File: config.mk
export PLATFORM = asap7
export DESIGN_NAME = dpram_port_master
export DESIGN_NICKNAME = d
export VERILOG_FILES = /design/src/rtl/dpram_port_master.sv
export SDC_FILE = /design/constraint.sdc
export NUM_CORES = 1
export LEC_CHECK = 0
export BUFFER_PORTS_ARGS = -buffer_cell BUFx2_ASAP7_75t_R
export CAP_MARGIN = 20
export CORE_MARGIN = 3
export CORE_UTILIZATION = 62
export CORNER = BC
export DETAILED_ROUTE_END_ITERATION = 7
export PLACE_DENSITY = 0.85
export SLEW_MARGIN = 5
export SYNTH_ARGS = -nofsm -noshare
export SYNTH_HDL_FRONTEND = slang
export SYNTH_SLANG_ARGS = --single-unit
export TNS_END_PERCENT = 5
File: constraint.sdc
# times in ps, capacitances in fF
create_clock -name clk -period 280 [get_ports clk]
set_input_delay 14 -clock clk [delete_from_list [all_inputs] [get_ports clk]]
set_output_delay 14 -clock clk [all_outputs]
set_load 0.5 [all_outputs]
File: src/rtl/dpram_port_master.sv
// -----------------------------------------------------------------------------
// dpram_port_master
//
// This module is a request queue and issuer that sits directly upstream of one
// dpram port. A client pushes read and write requests into a small FIFO. The
// FIFO head is presented to the memory port. Read data returns on a response
// channel after the memory read latency. Use one instance per dpram port.
//
// Handshake semantics (valid/ready, used on the req and mem channels):
//   A transfer happens on a rising clk edge where valid && ready are both 1.
//   Once valid is raised, the payload stays stable until the transfer.
//   req_ready does not depend on req_valid. mem_valid does not depend on
//   mem_ready. The rsp channel is a one-cycle pulse with no backpressure.
//
// Ports:
//   clk, rst_n              clock and synchronous active-low reset
//   req_valid/req_ready     client request handshake
//   req_we/addr/data        request payload (req_data is ignored on reads)
//   mem_valid/mem_ready     memory port handshake
//   mem_we/addr/data        memory port payload, taken from the queue head
//   mem_q                   memory read data, valid READ_LAT cycles after a
//                           read transfer
//   rsp_valid/addr/data     registered read response
//   count                   number of occupied queue entries
// -----------------------------------------------------------------------------
module dpram_port_master #(
  parameter int DATA_WIDTH = 8,
  parameter int ADDR_WIDTH = 6,
  parameter int DEPTH      = 4,
  parameter int READ_LAT   = 1
) (
  input  logic                      clk,
  input  logic                      rst_n,
  input  logic                      req_valid,
  output logic                      req_ready,
  input  logic                      req_we,
  input  logic [ADDR_WIDTH-1:0]     req_addr,
  input  logic [DATA_WIDTH-1:0]     req_data,
  output logic                      mem_valid,
  input  logic                      mem_ready,
  output logic                      mem_we,
  output logic [ADDR_WIDTH-1:0]     mem_addr,
  output logic [DATA_WIDTH-1:0]     mem_data,
  input  logic [DATA_WIDTH-1:0]     mem_q,
  output logic                      rsp_valid,
  output logic [ADDR_WIDTH-1:0]     rsp_addr,
  output logic [DATA_WIDTH-1:0]     rsp_data,
  output logic [$clog2(DEPTH):0]    count
);

  localparam int PTR_W = $clog2(DEPTH);
  localparam int CNT_W = $clog2(DEPTH) + 1;

  // Queue storage. These registers have no reset. The issue side masks them
  // to zero whenever the queue is empty.
  logic                  q_we   [DEPTH];
  logic [ADDR_WIDTH-1:0] q_addr [DEPTH];
  logic [DATA_WIDTH-1:0] q_data [DEPTH];

  logic [PTR_W-1:0] wr_ptr;
  logic [PTR_W-1:0] rd_ptr;

  logic push;
  logic pop;
  logic pop_read;

  // The read tracking pipeline carries {flag, addr}. One stage is used per
  // cycle of memory latency.
  logic [READ_LAT-1:0]   pipe_vld;
  logic [ADDR_WIDTH-1:0] pipe_addr [READ_LAT];

  // req_ready comes only from the registered count. The rst_n term keeps
  // req_ready low while reset is held.
  assign req_ready = rst_n && (count < CNT_W'(DEPTH));
  assign mem_valid = (count != '0);

  assign mem_we   = mem_valid ? q_we[rd_ptr]   : 1'b0;
  assign mem_addr = mem_valid ? q_addr[rd_ptr] : '0;
  assign mem_data = mem_valid ? q_data[rd_ptr] : '0;

  assign push     = req_valid && req_ready;
  assign pop      = mem_valid && mem_ready;
  assign pop_read = pop && !mem_we;

  // Queue payload writes. No write can happen while in reset, because push
  // is gated by req_ready.
  always_ff @(posedge clk) begin
    if (push) begin
      q_we[wr_ptr]   <= req_we;
      q_addr[wr_ptr] <= req_addr;
      q_data[wr_ptr] <= req_data;
    end
  end

  // Pointers wrap naturally because DEPTH is a power of two. count can never
  // exceed DEPTH, because req_ready is low when the queue is full.
  always_ff @(posedge clk) begin
    if (!rst_n) begin
      wr_ptr <= '0;
      rd_ptr <= '0;
      count  <= '0;
    end else begin
      if (push) wr_ptr <= wr_ptr + PTR_W'(1);
      if (pop)  rd_ptr <= rd_ptr + PTR_W'(1);
      unique case ({push, pop})
        2'b10:   count <= count + CNT_W'(1);
        2'b01:   count <= count - CNT_W'(1);
        default: count <= count;
      endcase
    end
  end

  // Read response path. The last pipeline stage lines up with the cycle in
  // which mem_q is valid, so mem_q is captured into the response registers
  // at that point. Reset drops every read that is still in flight.
  always_ff @(posedge clk) begin
    if (!rst_n) begin
      pipe_vld  <= '0;
      for (int i = 0; i < READ_LAT; i++) pipe_addr[i] <= '0;
      rsp_valid <= 1'b0;
      rsp_addr  <= '0;
      rsp_data  <= '0;
    end else begin
      pipe_vld[0]  <= pop_read;
      pipe_addr[0] <= mem_addr;
      for (int i = 1; i < READ_LAT; i++) begin
        pipe_vld[i]  <= pipe_vld[i-1];
        pipe_addr[i] <= pipe_addr[i-1];
      end
      rsp_valid <= pipe_vld[READ_LAT-1];
      if (pipe_vld[READ_LAT-1]) begin
        rsp_addr <= pipe_addr[READ_LAT-1];
        rsp_data <= mem_q;
      end
    end
  end

endmodule

; After elaboration in Yosys (flattened, before gate mapping)
; Memory sizes are Yosys's and may differ from the RTL's. A register that Yosys moved wholly into a read port is not among the register bits.
; Cells that the tools add are included.
[totals]
ff_bits = 17
ramBits = 66
in_bits = 27
out_inout_bits = 35
memories = 4
wordCells = 42
[mem_list]
columns = name, words, width, rd, rd_ports_with_merged_regs, wr, line_no
row1 = q_data, 4, 8, 1, 1, 1, 58  ; logic [DATA_WIDTH-1:0] q_data [DEPTH];
row2 = q_addr, 4, 6, 1, 1, 1, 57  ; logic [ADDR_WIDTH-1:0] q_addr [DEPTH];
row3 = pipe_addr, 1, 6, 1, 1, 1, 70  ; logic [ADDR_WIDTH-1:0] pipe_addr [READ_LAT];
row4 = q_we, 4, 1, 1, 1, 1, 56  ; logic q_we [DEPTH];
[classes]
reduce_logical = 9
mux = 16
add_sub_neg = 4
order_cmp = 1
eq_ne = 2
[op_table]
columns = operator, count
row1 = 2-bit two-way mux, 6
row2 = 6-bit two-way mux, 2
row3 = 8-bit two-way mux, 1
row4 = 1-bit two-way mux, 6
row5 = 3-bit one-hot mux with 2 select lines, 1
row6 = 6-bit OR reduction, 1
row7 = 2-bit by 1-bit adder with 2-bit output (second input constant), 2
row8 = 1-bit logical AND, 4
row9 = 3-bit by 1-bit adder with 3-bit output (second input constant), 1
row10 = 3-bit less-than comparator (second input constant), 1
row11 = 3-bit nonzero test, 1
row12 = 3-bit by 1-bit subtractor with 3-bit output (second input constant), 1
row13 = 2-bit by 1-bit equality test with 1-bit output (second input constant), 1
row14 = 2-bit equality test (second input constant), 1
row15 = 1-bit zero test, 2
row16 = 2-bit nonzero test, 1

; Logic depth before layout (Yosys ltp)
; Gate-level depths: netlist of run 1.
[logic_depth]
ltp_word = 5
mapped_depth = 6

; Worst setup path after synthesis of run 1
; No wires, ideal clock.
[synth_path]
path_kind = register to register
startpoint = register (tool-made name)
endpoint = register pipe_vld
n_path_buf = 1
setup_time_ps = 15.4
setup_slack_ps = 120.8
stages_incl_launch_ff = 6
period_less_slack_ps = 159.2
t_required_ps = 264.6
t_arrival_ps = 143.8
path_cell_list = DFFHQNx1 > INVx1 > BUFx2 > OA211x2 > NOR2x1 > AND4x1
[synth_rtl]
columns = item, line_no
row1 = "end signal, assigned by index", 127  ; pipe_vld[i] <= pipe_vld[i-1];
row2 = "end, declared", 69  ; logic [READ_LAT-1:0] pipe_vld;

==> impl_metrics.json, run 1 <==
{
  "status": "completed",
  "pwr_density_cell_mw_per_mm2": 21500,
  "yosys_most_used_dff": "DFFHQNx1",
  "cts.reportedPaths.clkPinSlew_ps": 34,
  "yosys_warnings": 1,
  "initialDrtViolationCount": 90,
  "tritoncts": "done",
  "critical_path.startpoint_type": "register",
  "mostFrequentLayoutCells": "117 x BUFx2, 90 x DFFHQNx1, 59 x AO21x1",
  "power.static_leakage_nw": 42.1,
  "final_layout_size_suffix_gt1_frac": 0.400,
  "synth_cells": 457,
  "finalSetupViolCount": 0,
  "critPathRequiredTime_ps": 266,
  "ctsLongestPathBuffers": 2,
  "critical_path_class": "reg -> out",
  "portBuffers": 61,
  "min_period_over_period": 0.932,
  "boundaryPins": 62,
  "global_route.usage.total": 0.0538,
  "post_drt_via_cell_ratio": 6.36,
  "detailed_place_hpwl_microns": 768,
  "mappedNetlistNets": 484,
  "highest-signal-layer": "M5",
  "dpl-instance-area_sq_um": 62.9,
  "initial_core_util": 0.638,
  "detailroute.via_count": 3986,
  "cts_hold_buffers": 36,
  "hold-path-cell-count": 4,
  "clock_sink_count": 91,
  "dpl.cell_count": 565,
  "gp_congestion": 0.539,
  "final_cell_count_no_fill": 627,
  "commonest_non_fill_non_tap_cell_in_the_layout": "BUFx2",
  "maximum_number_of_pins_on_one_net_before_global_route_repair": 35,
  "reg2reg_setup_slack_ps": 74,
  "worstSetupEndpointType": "output port",
  "max-cap-violations": 0,
  "antenna_cells": 0,
  "worst_slew_margin_rel": 0.658,
  "cts_root_buffer": "BUFx2",
  "peakVddDrop_v": 0.00658,
  "syn_to_final_growth_pct": 17.0,
  "final_net_count": 579,
  "max_clock_freq_mhz": 3830,
  "avgRoutedWirePerCell_microns": 1.77,
  "timing.hold.worst_endpoint": "q_addr[2][0]",
  "grt_overflow": 0,
  "postCtsSetupBuffers": 0,
  "fill_cells": 448,
  "m4RoutedLength_microns": 143,
  "cts-resized-gates": 0,
  "fin_worst_hold_slack_ps": 3.12,
  "hp-class": "in -> reg",
  "fin_tns_setup_ps": 0,
  "yosys_register_bits": 91,
  "core-area_sq_um": 91.3,
  "post_synth_arst_share": 0,
  "timing.critical_path.arrival_ps": 247,
  "m3RoutedLength_microns": 499,
  "synth.cell_area_sq_um": 58.3,
  "drt_pre_antenna_iters": 4,
  "floorplan.die.height_microns": 15.7,
  "die_area_sq_um": 246,
  "drcViolationCount": 0,
  "final-hold-violation-count": 0,
  "syn_avg_cell_area_sq_um": 0.128,
  "finish.utilization": 0.747,
  "worstRegToRegCells": 4,
  "netlist-cell-type-count": 26,
  "timing.final.max_slew_violations": 0,
  "grt_pass1_wl_microns": 1730,
  "drt.antenna.violating_nets": 0,
  "insertion_delay_ps": 50,
  "final_period_minus_worst_setup_slack_ps": 261,
  "cts_buffers": 9,
  "worstHoldStart": "req_addr[0]",
  "timing.clock.skew_ps": 5.01,
  "grt_setup_unrepaired": "false",
  "route.layer.m2.wl_microns": 424,
  "row_count": 35,
  "tightestPinTransition_ps": 109,
  "crit-reg2reg-launch": "count[2]",
  "cts_max_level": 3,
  "die_w_microns": 15.7,
  "regToRegEndpoint": "q_data[1][0]",
  "final_area_sq_um": 68.2,
  "critical_path_peak_fanout": 20,
  "fraction_of_the_yosys_area_taken_by_sequential_cells": 0.455,
  "number_of_global_route_vias_before_repair": 3600,
  "route.final.wire_length_microns": 1110
}
-- critical path, cell delays in order (launching register included) --
cell and delay, ps:
DFFHQNx2 71, BUFx3 37, NAND2x1 8, OA211x2 26
AO21x1 20, AND2x2 16, BUFx2 13
-- through the flow --
step	power (mW)	setup slack, ps
floorplan	1.09	121
global placement	1.14	80.3
detailed placement	1.14	79.8
CTS	1.47	20.9
global route	1.51	9.43
finish	1.47	19.1
-- worst max path at each step --
| stage | startpoint | to | slack [ps] | depth (start not counted) |
|---|---|---|---|---|
| after detailed placement | register | mem_addr[4] | 80 | 6 |
| after CTS | register | mem_addr[4] | 21 | 6 |
| final | register | mem_addr[4] | 19 | 6 |
| after floorplan | register | pipe_vld | 121 | 5 |
| after global routing | register | mem_addr[5] | 9 | 6 |
| after global placement | register | mem_addr[4] | 80 | 6 |
-- metal layers --
layer,vias to the layer above,global-route usage
M2,2090,0.114
M6,0,0
M7,-,0
M5,0,0.0189
M3,186,0.100
M4,29,0.0294
M1,1681,-
-- state kept, by name, summed over array words and instances (netlist names), named ones only --
register / flops
count: 3
pipe_addr: 6
pipe_vld: 1
q_addr: 24
q_data: 32
q_we: 4
rd_ptr: 2
rsp_addr: 6
rsp_data: 8
rsp_valid: 1
wr_ptr: 2
-- logic make-up (layout without fill, tap and decap cells) --
kind of cell    count (synthesis)  in the layout  synth area share
xor+xnor                        3              3           0.00825
simple gates                  142            142             0.219
flops                          91             91             0.455
compound gates                132            132             0.227
buf+inv                        89            189            0.0900
-- Yosys cell counts, types with 2 or more instances --
cell type | n | share of area
AND2x2 | 10 | 0.015
AND3x1 | 12 | 0.018
AND5x1 | 3 | 0.0060
AO21x1 | 59 | 0.089
AOI21x1 | 2 | 0.0040
BUFx2 | 21 | 0.026
BUFx3 | 7 | 0.011
BUFx6f | 3 | 0.0075
DFFHQNx1 | 91 | 0.46
INVx1 | 56 | 0.042
NAND2x1 | 47 | 0.071
NOR2x1 | 53 | 0.080
NOR3x1 | 2 | 0.0055
OA211x2 | 38 | 0.076
OA21x2 | 30 | 0.053
OR2x2 | 8 | 0.012
OR3x1 | 4 | 0.0060
XNOR2x2 | 3 | 0.0083
-- where the power goes --
part / switching (mW) / leakage (nW) / internal [mW]
combinational: 0.145 / 26.4 / 0.228
sequential: 0.0881 / 14.1 / 0.677
clock: 0.174 / 1.58 / 0.153
total: 0.408 / 42.1 / 1.06
-- area by class of cell --
class                           instances  area [sq um]  area share
Tap cell                               70          2.04      0.0299
Multi-Input combinational cell        277          26.5       0.389
Sequential cell                        91          26.6       0.389
Clock buffer                           13          1.63      0.0239
Clock inverter                          3         0.292     0.00427
Inverter                               57          2.55      0.0374
Timing Repair Buffer                  116          8.65       0.127
Note: power is estimated with default switching activity, not from simulation.
==> inputs of run 2 (changes only) <==
Settings changed: BUFFER_PORTS_ARGS -buffer_cell BUFx2_ASAP7_75t_R to unset, CORE_UTILIZATION 62 to 67, CTS_BUF_LIST set to BUFx4_ASAP7_75t_R BUFx8_ASAP7_75t_R, DONT_BUFFER_PORTS set to 1.
==> run 2 against run 1 <==
Compared with the run above:
- clock power decreased by 6.1%
- wire length increased by 4.1%
- worst hold slack got worse by 1.5 ps
- global-route usage increased by 0.53 points
- sequential cell count unchanged
- sequential power about the same
- clock skew decreased by 1.0 ps
- non-clock buffer count decreased by 14
- setup slack improved by 9.1 ps
- design area decreased by 1.6%
- first-iteration DRC count increased by 52%
- utilization increased by 6.4 points
- critical path type unchanged
- largest power group unchanged
==> impl_metrics.json, run 2 (synthesized netlist as in run 1, its figures left out) <==
{
  "max_clock_freq_mhz": 3970,
  "number_of_flip_flops_under_the_largest_register_name": 32,
  "final_layout_size_suffix_gt1_frac": 0.385,
  "detailroute.via_count": 4056,
  "ctsLongestPathBuffers": 2,
  "grt_overflow": 0,
  "antenna_cells": 0,
  "preCtsSetupSlack_ps": 86.7,
  "final_period_minus_worst_setup_slack_ps": 252,
  "worstRegToRegCells": 5,
  "power.static_leakage_nw": 40.7,
  "cts_buffers": 9,
  "regToRegEndpoint": "q_addr[0][0]",
  "grt_pass1_wl_microns": 1800,
  "post_drt_via_cell_ratio": 6.66,
  "number_of_global_route_vias_before_repair": 3657,
  "insertion_delay_ps": 50,
  "boundaryPins": 62,
  "row_count": 33,
  "worstHoldStart": "req_data[7]",
  "die_area_sq_um": 235,
  "drt.antenna.violating_nets": 0,
  "syn_to_final_growth_pct": 15.1,
  "critPathRequiredTime_ps": 266,
  "avgRoutedWirePerCell_microns": 1.90,
  "finalWorstSetupSlack_ps": 28.2,
  "postCtsSetupBuffers": 0,
  "initialDrtViolationCount": 137,
  "status": "completed",
  "largestRegisters": "q_data (32), q_addr (24), rsp_data (8)",
  "floorplan.die.height_microns": 15.3,
  "pwr_density_cell_mw_per_mm2": 21800,
  "maximum_number_of_pins_on_one_net_before_global_route_repair": 32,
  "clock_sink_count": 91,
  "core-area_sq_um": 82.8,
  "mostFrequentLayoutCells": "93 x BUFx2, 90 x DFFHQNx1, 59 x AO21x1",
  "timing.hold.worst_endpoint": "q_data[2][7]",
  "route.final.wire_length_microns": 1160,
  "tightestPinTransition_ps": 110,
  "reg2reg_setup_slack_ps": 77,
  "finish.utilization": 0.811,
  "cts.reportedPaths.clkPinSlew_ps": 22,
  "timing.critical_path.arrival_ps": 238,
  "max_flop_register": "q_data",
  "critical_path.startpoint_type": "register",
  "detailed_place_hpwl_microns": 720,
  "min_period_over_period": 0.899,
  "gp_congestion": 0.532,
  "crit-reg2reg-launch": "count[2]",
  "die_w_microns": 15.3,
  "cts_root_buffer": "BUFx4",
  "max-cap-violations": 0,
  "timing.final.max_slew_violations": 0,
  "drt_pre_antenna_iters": 4,
  "worst_slew_margin_rel": 0.657,
  "hold-path-cell-count": 4,
  "tritoncts": "done",
  "final-hold-violation-count": 0,
  "commonest_non_fill_non_tap_cell_in_the_layout": "BUFx2",
  "initial_core_util": 0.704,
  "peakVddDrop_v": 0.00570,
  "finalSetupViolCount": 0,
  "dpl.cell_count": 500,
  "portBuffers": 0,
  "worstSetupEndpointType": "output port",
  "fin_tns_setup_ps": 0,
  "critical_path_class": "reg -> out",
  "global_route.usage.total": 0.0590,
  "drcViolationCount": 0,
  "critical_path_peak_fanout": 31,
  "grt_setup_unrepaired": "false",
  "cts_max_level": 3,
  "hp-class": "in -> reg",
  "final_cell_count_no_fill": 609,
  "timing.clock.skew_ps": 3.96,
  "final_net_count": 565
}
-- run 2: cell types whose count changed in the layout (fill, tap and decap cells not counted), moves of 2 or more --
cell	delta
BUFx12	-2
BUFx4	+9
INVx4	+2
BUFx2	-24
-- run 2: worst max-delay path by stage --
stage / startpoint / to / slack [ps] / cells after the start
2_1_floorplan: register / pipe_vld / 121 / 5
3_3_place_gp: count[2] / q_addr[3][2] / 88 / 5
3_5_place_dp: register / mem_data[3] / 87 / 4
4_1_cts: register / mem_data[3] / 32 / 4
5_1_grt: register / mem_data[3] / 20 / 4
6_report: register / mem_data[3] / 28 / 4
-- run 2: through the flow --
stage               hold WS, ps  instance area, sq um  power [mW]
floorplan                  17.6                  58.3        1.09
global placement           16.0                  58.3        1.10
detailed placement         16.6                  58.3        1.11
CTS                      0.0724                  66.2        1.45
global route             0.0463                  67.1        1.50
finish                     1.61                  67.1        1.46
-- run 2: area by class of cell --
| class | count | area [sq um] |
|---|---|---|
| inverter | 57 | 2.55 |
| fill | 361 | 15.7 |
| multi-input combinational | 277 | 26.5 |
| timing repair buffer | 102 | 7.57 |
| sequential | 91 | 26.6 |
| clock buffer | 10 | 1.09 |
| tap | 66 | 1.92 |
| clock inverter | 6 | 0.904 |
-- run 2: timing repair --
action,CTS,global route
hold buffers,81,12
hold endpoints to repair,91,13
resized for setup,0,0
endpoints found under the setup margin,0,0
-- run 2: routing by layer --
layer | global-route usage | up-vias | wire (microns)
M6 | 0 | 0 | 0
M7 | 0 | - | 0
M3 | 0.111 | 249 | 539
M1 | - | 1653 | -
M4 | 0.0297 | 40 | 154
M5 | 0.0177 | 0 | 45
M2 | 0.129 | 2114 | 418
-- run 2: worst max-delay path, cell delays in order, from the launching register on --
cell	delay, ps
DFFHQNx2	86
BUFx3	40
NAND2x1	9
OA211x2	26
OA21x2	17
-- run 2: power by group --
| group | leakage, nW | switching (mW) | internal [mW] |
|---|---|---|---|
| logic | 25.2 | 0.151 | 0.237 |
| registers | 14.1 | 0.0880 | 0.676 |
| clock network | 1.41 | 0.193 | 0.114 |
==> inputs of run 3 (changes only) <==
Settings changed: CORE_MARGIN 3 to unset.
==> run 3 against run 2 <==
Compared with the run above:
- design area shrank 2.7%
- non-clock buffer count shrank 21
- total power shrank 2.1%
- global-route usage grew 4.1 points
- highest routed layer unchanged
- clock skew shrank 1.5 ps
==> impl_metrics.json, run 3 (synthesized netlist as in run 1, its figures left out) <==
{
  "reg2reg_setup_slack_ps": 79,
  "cts_root_buffer": "BUFx4",
  "timing.clock.skew_ps": 2.48,
  "avgRoutedWirePerCell_microns": 1.71,
  "row_count": 34,
  "number_of_flip_flops_under_the_largest_register_name": 32,
  "max_clock_freq_mhz": 4150,
  "max_flop_register": "q_data",
  "critical_path_class": "reg -> out",
  "initial_core_util": 0.684,
  "max-cap-violations": 0,
  "worstRegToRegCells": 5,
  "finalSetupViolCount": 0,
  "crit-reg2reg-launch": "count[2]",
  "finalPower_mw": 1.43,
  "cts_buffers": 9,
  "global_route.usage.total": 0.100,
  "route.final.wire_length_microns": 1010,
  "hold-path-cell-count": 2,
  "core-area_sq_um": 85.3,
  "peakVddDrop_v": 0.00591,
  "postCtsSetupBuffers": 0,
  "initialDrtViolationCount": 138,
  "post_drt_via_cell_ratio": 6.65,
  "floorplan.die.height_microns": 11.3,
  "cts_max_level": 3,
  "timing.final.max_slew_violations": 0,
  "timing.hold.worst_endpoint": "wr_ptr[1]",
  "tritoncts": "done",
  "final_layout_size_suffix_gt1_frac": 0.360,
  "detailroute.via_count": 3921,
  "grt_pass1_wl_microns": 1660,
  "critPathRequiredTime_ps": 266,
  "grt_setup_unrepaired": "false",
  "highest-signal-layer": "M5",
  "maximum_number_of_pins_on_one_net_before_global_route_repair": 31,
  "fin_tns_setup_ps": 0,
  "die_area_sq_um": 128,
  "clock_sink_count": 91,
  "drt.antenna.violating_nets": 0,
  "mostFrequentLayoutCells": "90 x DFFHQNx1, 73 x BUFx2, 59 x AO21x1",
  "hp-class": "in -> reg",
  "cts.reportedPaths.clkPinSlew_ps": 20,
  "m3RoutedLength_microns": 483,
  "detailed_place_hpwl_microns": 600,
  "route.layer.m2.wl_microns": 379,
  "boundaryPins": 62,
  "worst_slew_margin_rel": 0.659,
  "cts-resized-gates": 0,
  "worstHoldStart": "rst_n",
  "critical_path_peak_fanout": 22,
  "m4RoutedLength_microns": 122,
  "antenna_cells": 0,
  "largestRegisters": "q_data (32), q_addr (24), rsp_data (8)",
  "cts_hold_buffers": 73,
  "fin_worst_hold_slack_ps": 1.46,
  "syn_to_final_growth_pct": 12.0,
  "worstSetupEndpointType": "output port",
  "final_period_minus_worst_setup_slack_ps": 241,
  "regToRegEndpoint": "q_addr[2][3]",
  "grt_overflow": 0,
  "status": "completed",
  "drt_pre_antenna_iters": 3,
  "tightestPinTransition_ps": 109,
  "drcViolationCount": 0,
  "critical_path.startpoint_type": "register",
  "die_w_microns": 11.3,
  "commonest_non_fill_non_tap_cell_in_the_layout": "DFFHQNx1",
  "portBuffers": 0,
  "min_period_over_period": 0.861,
  "number_of_global_route_vias_before_repair": 3681,
  "ctsLongestPathBuffers": 2,
  "gp_congestion": 0.552,
  "final_net_count": 544,
  "final-hold-violation-count": 0,
  "insertion_delay_ps": 47,
  "power.static_leakage_nw": 39.6,
  "timing.critical_path.arrival_ps": 227,
  "pwr_density_cell_mw_per_mm2": 21900
}
## run 3: final cells by class
cell class	instances	area, sq um
clock buffers	11	1.12
clock inverters	5	0.467
fillers	409	20.0
inverters	57	2.55
multi-input cells	277	26.5
flip-flops and latches	91	26.6
well taps	68	1.98
repair buffers	81	6.08
## run 3: through the flow
stage          cells  setup WS (ps)   util  cell area (sq um)
2_1_floorplan    457            121      -               58.3
3_3_place_gp     501           92.6  0.684               58.3
3_5_place_dp     501           90.2  0.684               58.3
4_1_cts          590           41.6  0.765               65.3
5_1_grt          590           31.8  0.765               65.3
6_report         590           38.9  0.765               65.3
## run 3: critical path: stages, from the launching register on
cell      delay [ps]
DFFHQNx2          74
BUFx6f            30
NAND2x1            8
OA211x2           26
AO21x1            19
AND2x2            15
## run 3: worst max-delay path by stage
stage / cells past startpoint / slack (ps) / endpoint / from
2_1_floorplan: 5 / 121 / pipe_vld / register
3_3_place_gp: 5 / 93 / q_data[3][6] / count[2]
3_5_place_dp: 5 / 90 / q_data[3][6] / count[2]
4_1_cts: 5 / 42 / mem_addr[2] / register
5_1_grt: 5 / 32 / mem_addr[2] / register
6_report: 5 / 39 / mem_addr[2] / register
## run 3: layer usage
metal / up-vias / track usage
M2: 2055 / 0.222
M4: 33 / 0.0341
M5: 0 / 0.0270
M7: - / 0
M1: 1611 / -
M6: 0 / 0
M3: 222 / 0.206
## run 3: power by group
| part | switching, mW | total, mW | internal (mW) | leakage (nW) |
|---|---|---|---|---|
| clock network | 0.176 | 0.283 | 0.106 | 1.20 |
| logic | 0.149 | 0.382 | 0.234 | 24.3 |
| registers | 0.0881 | 0.765 | 0.677 | 14.1 |
| total | 0.413 | 1.43 | 1.02 | 39.6 |
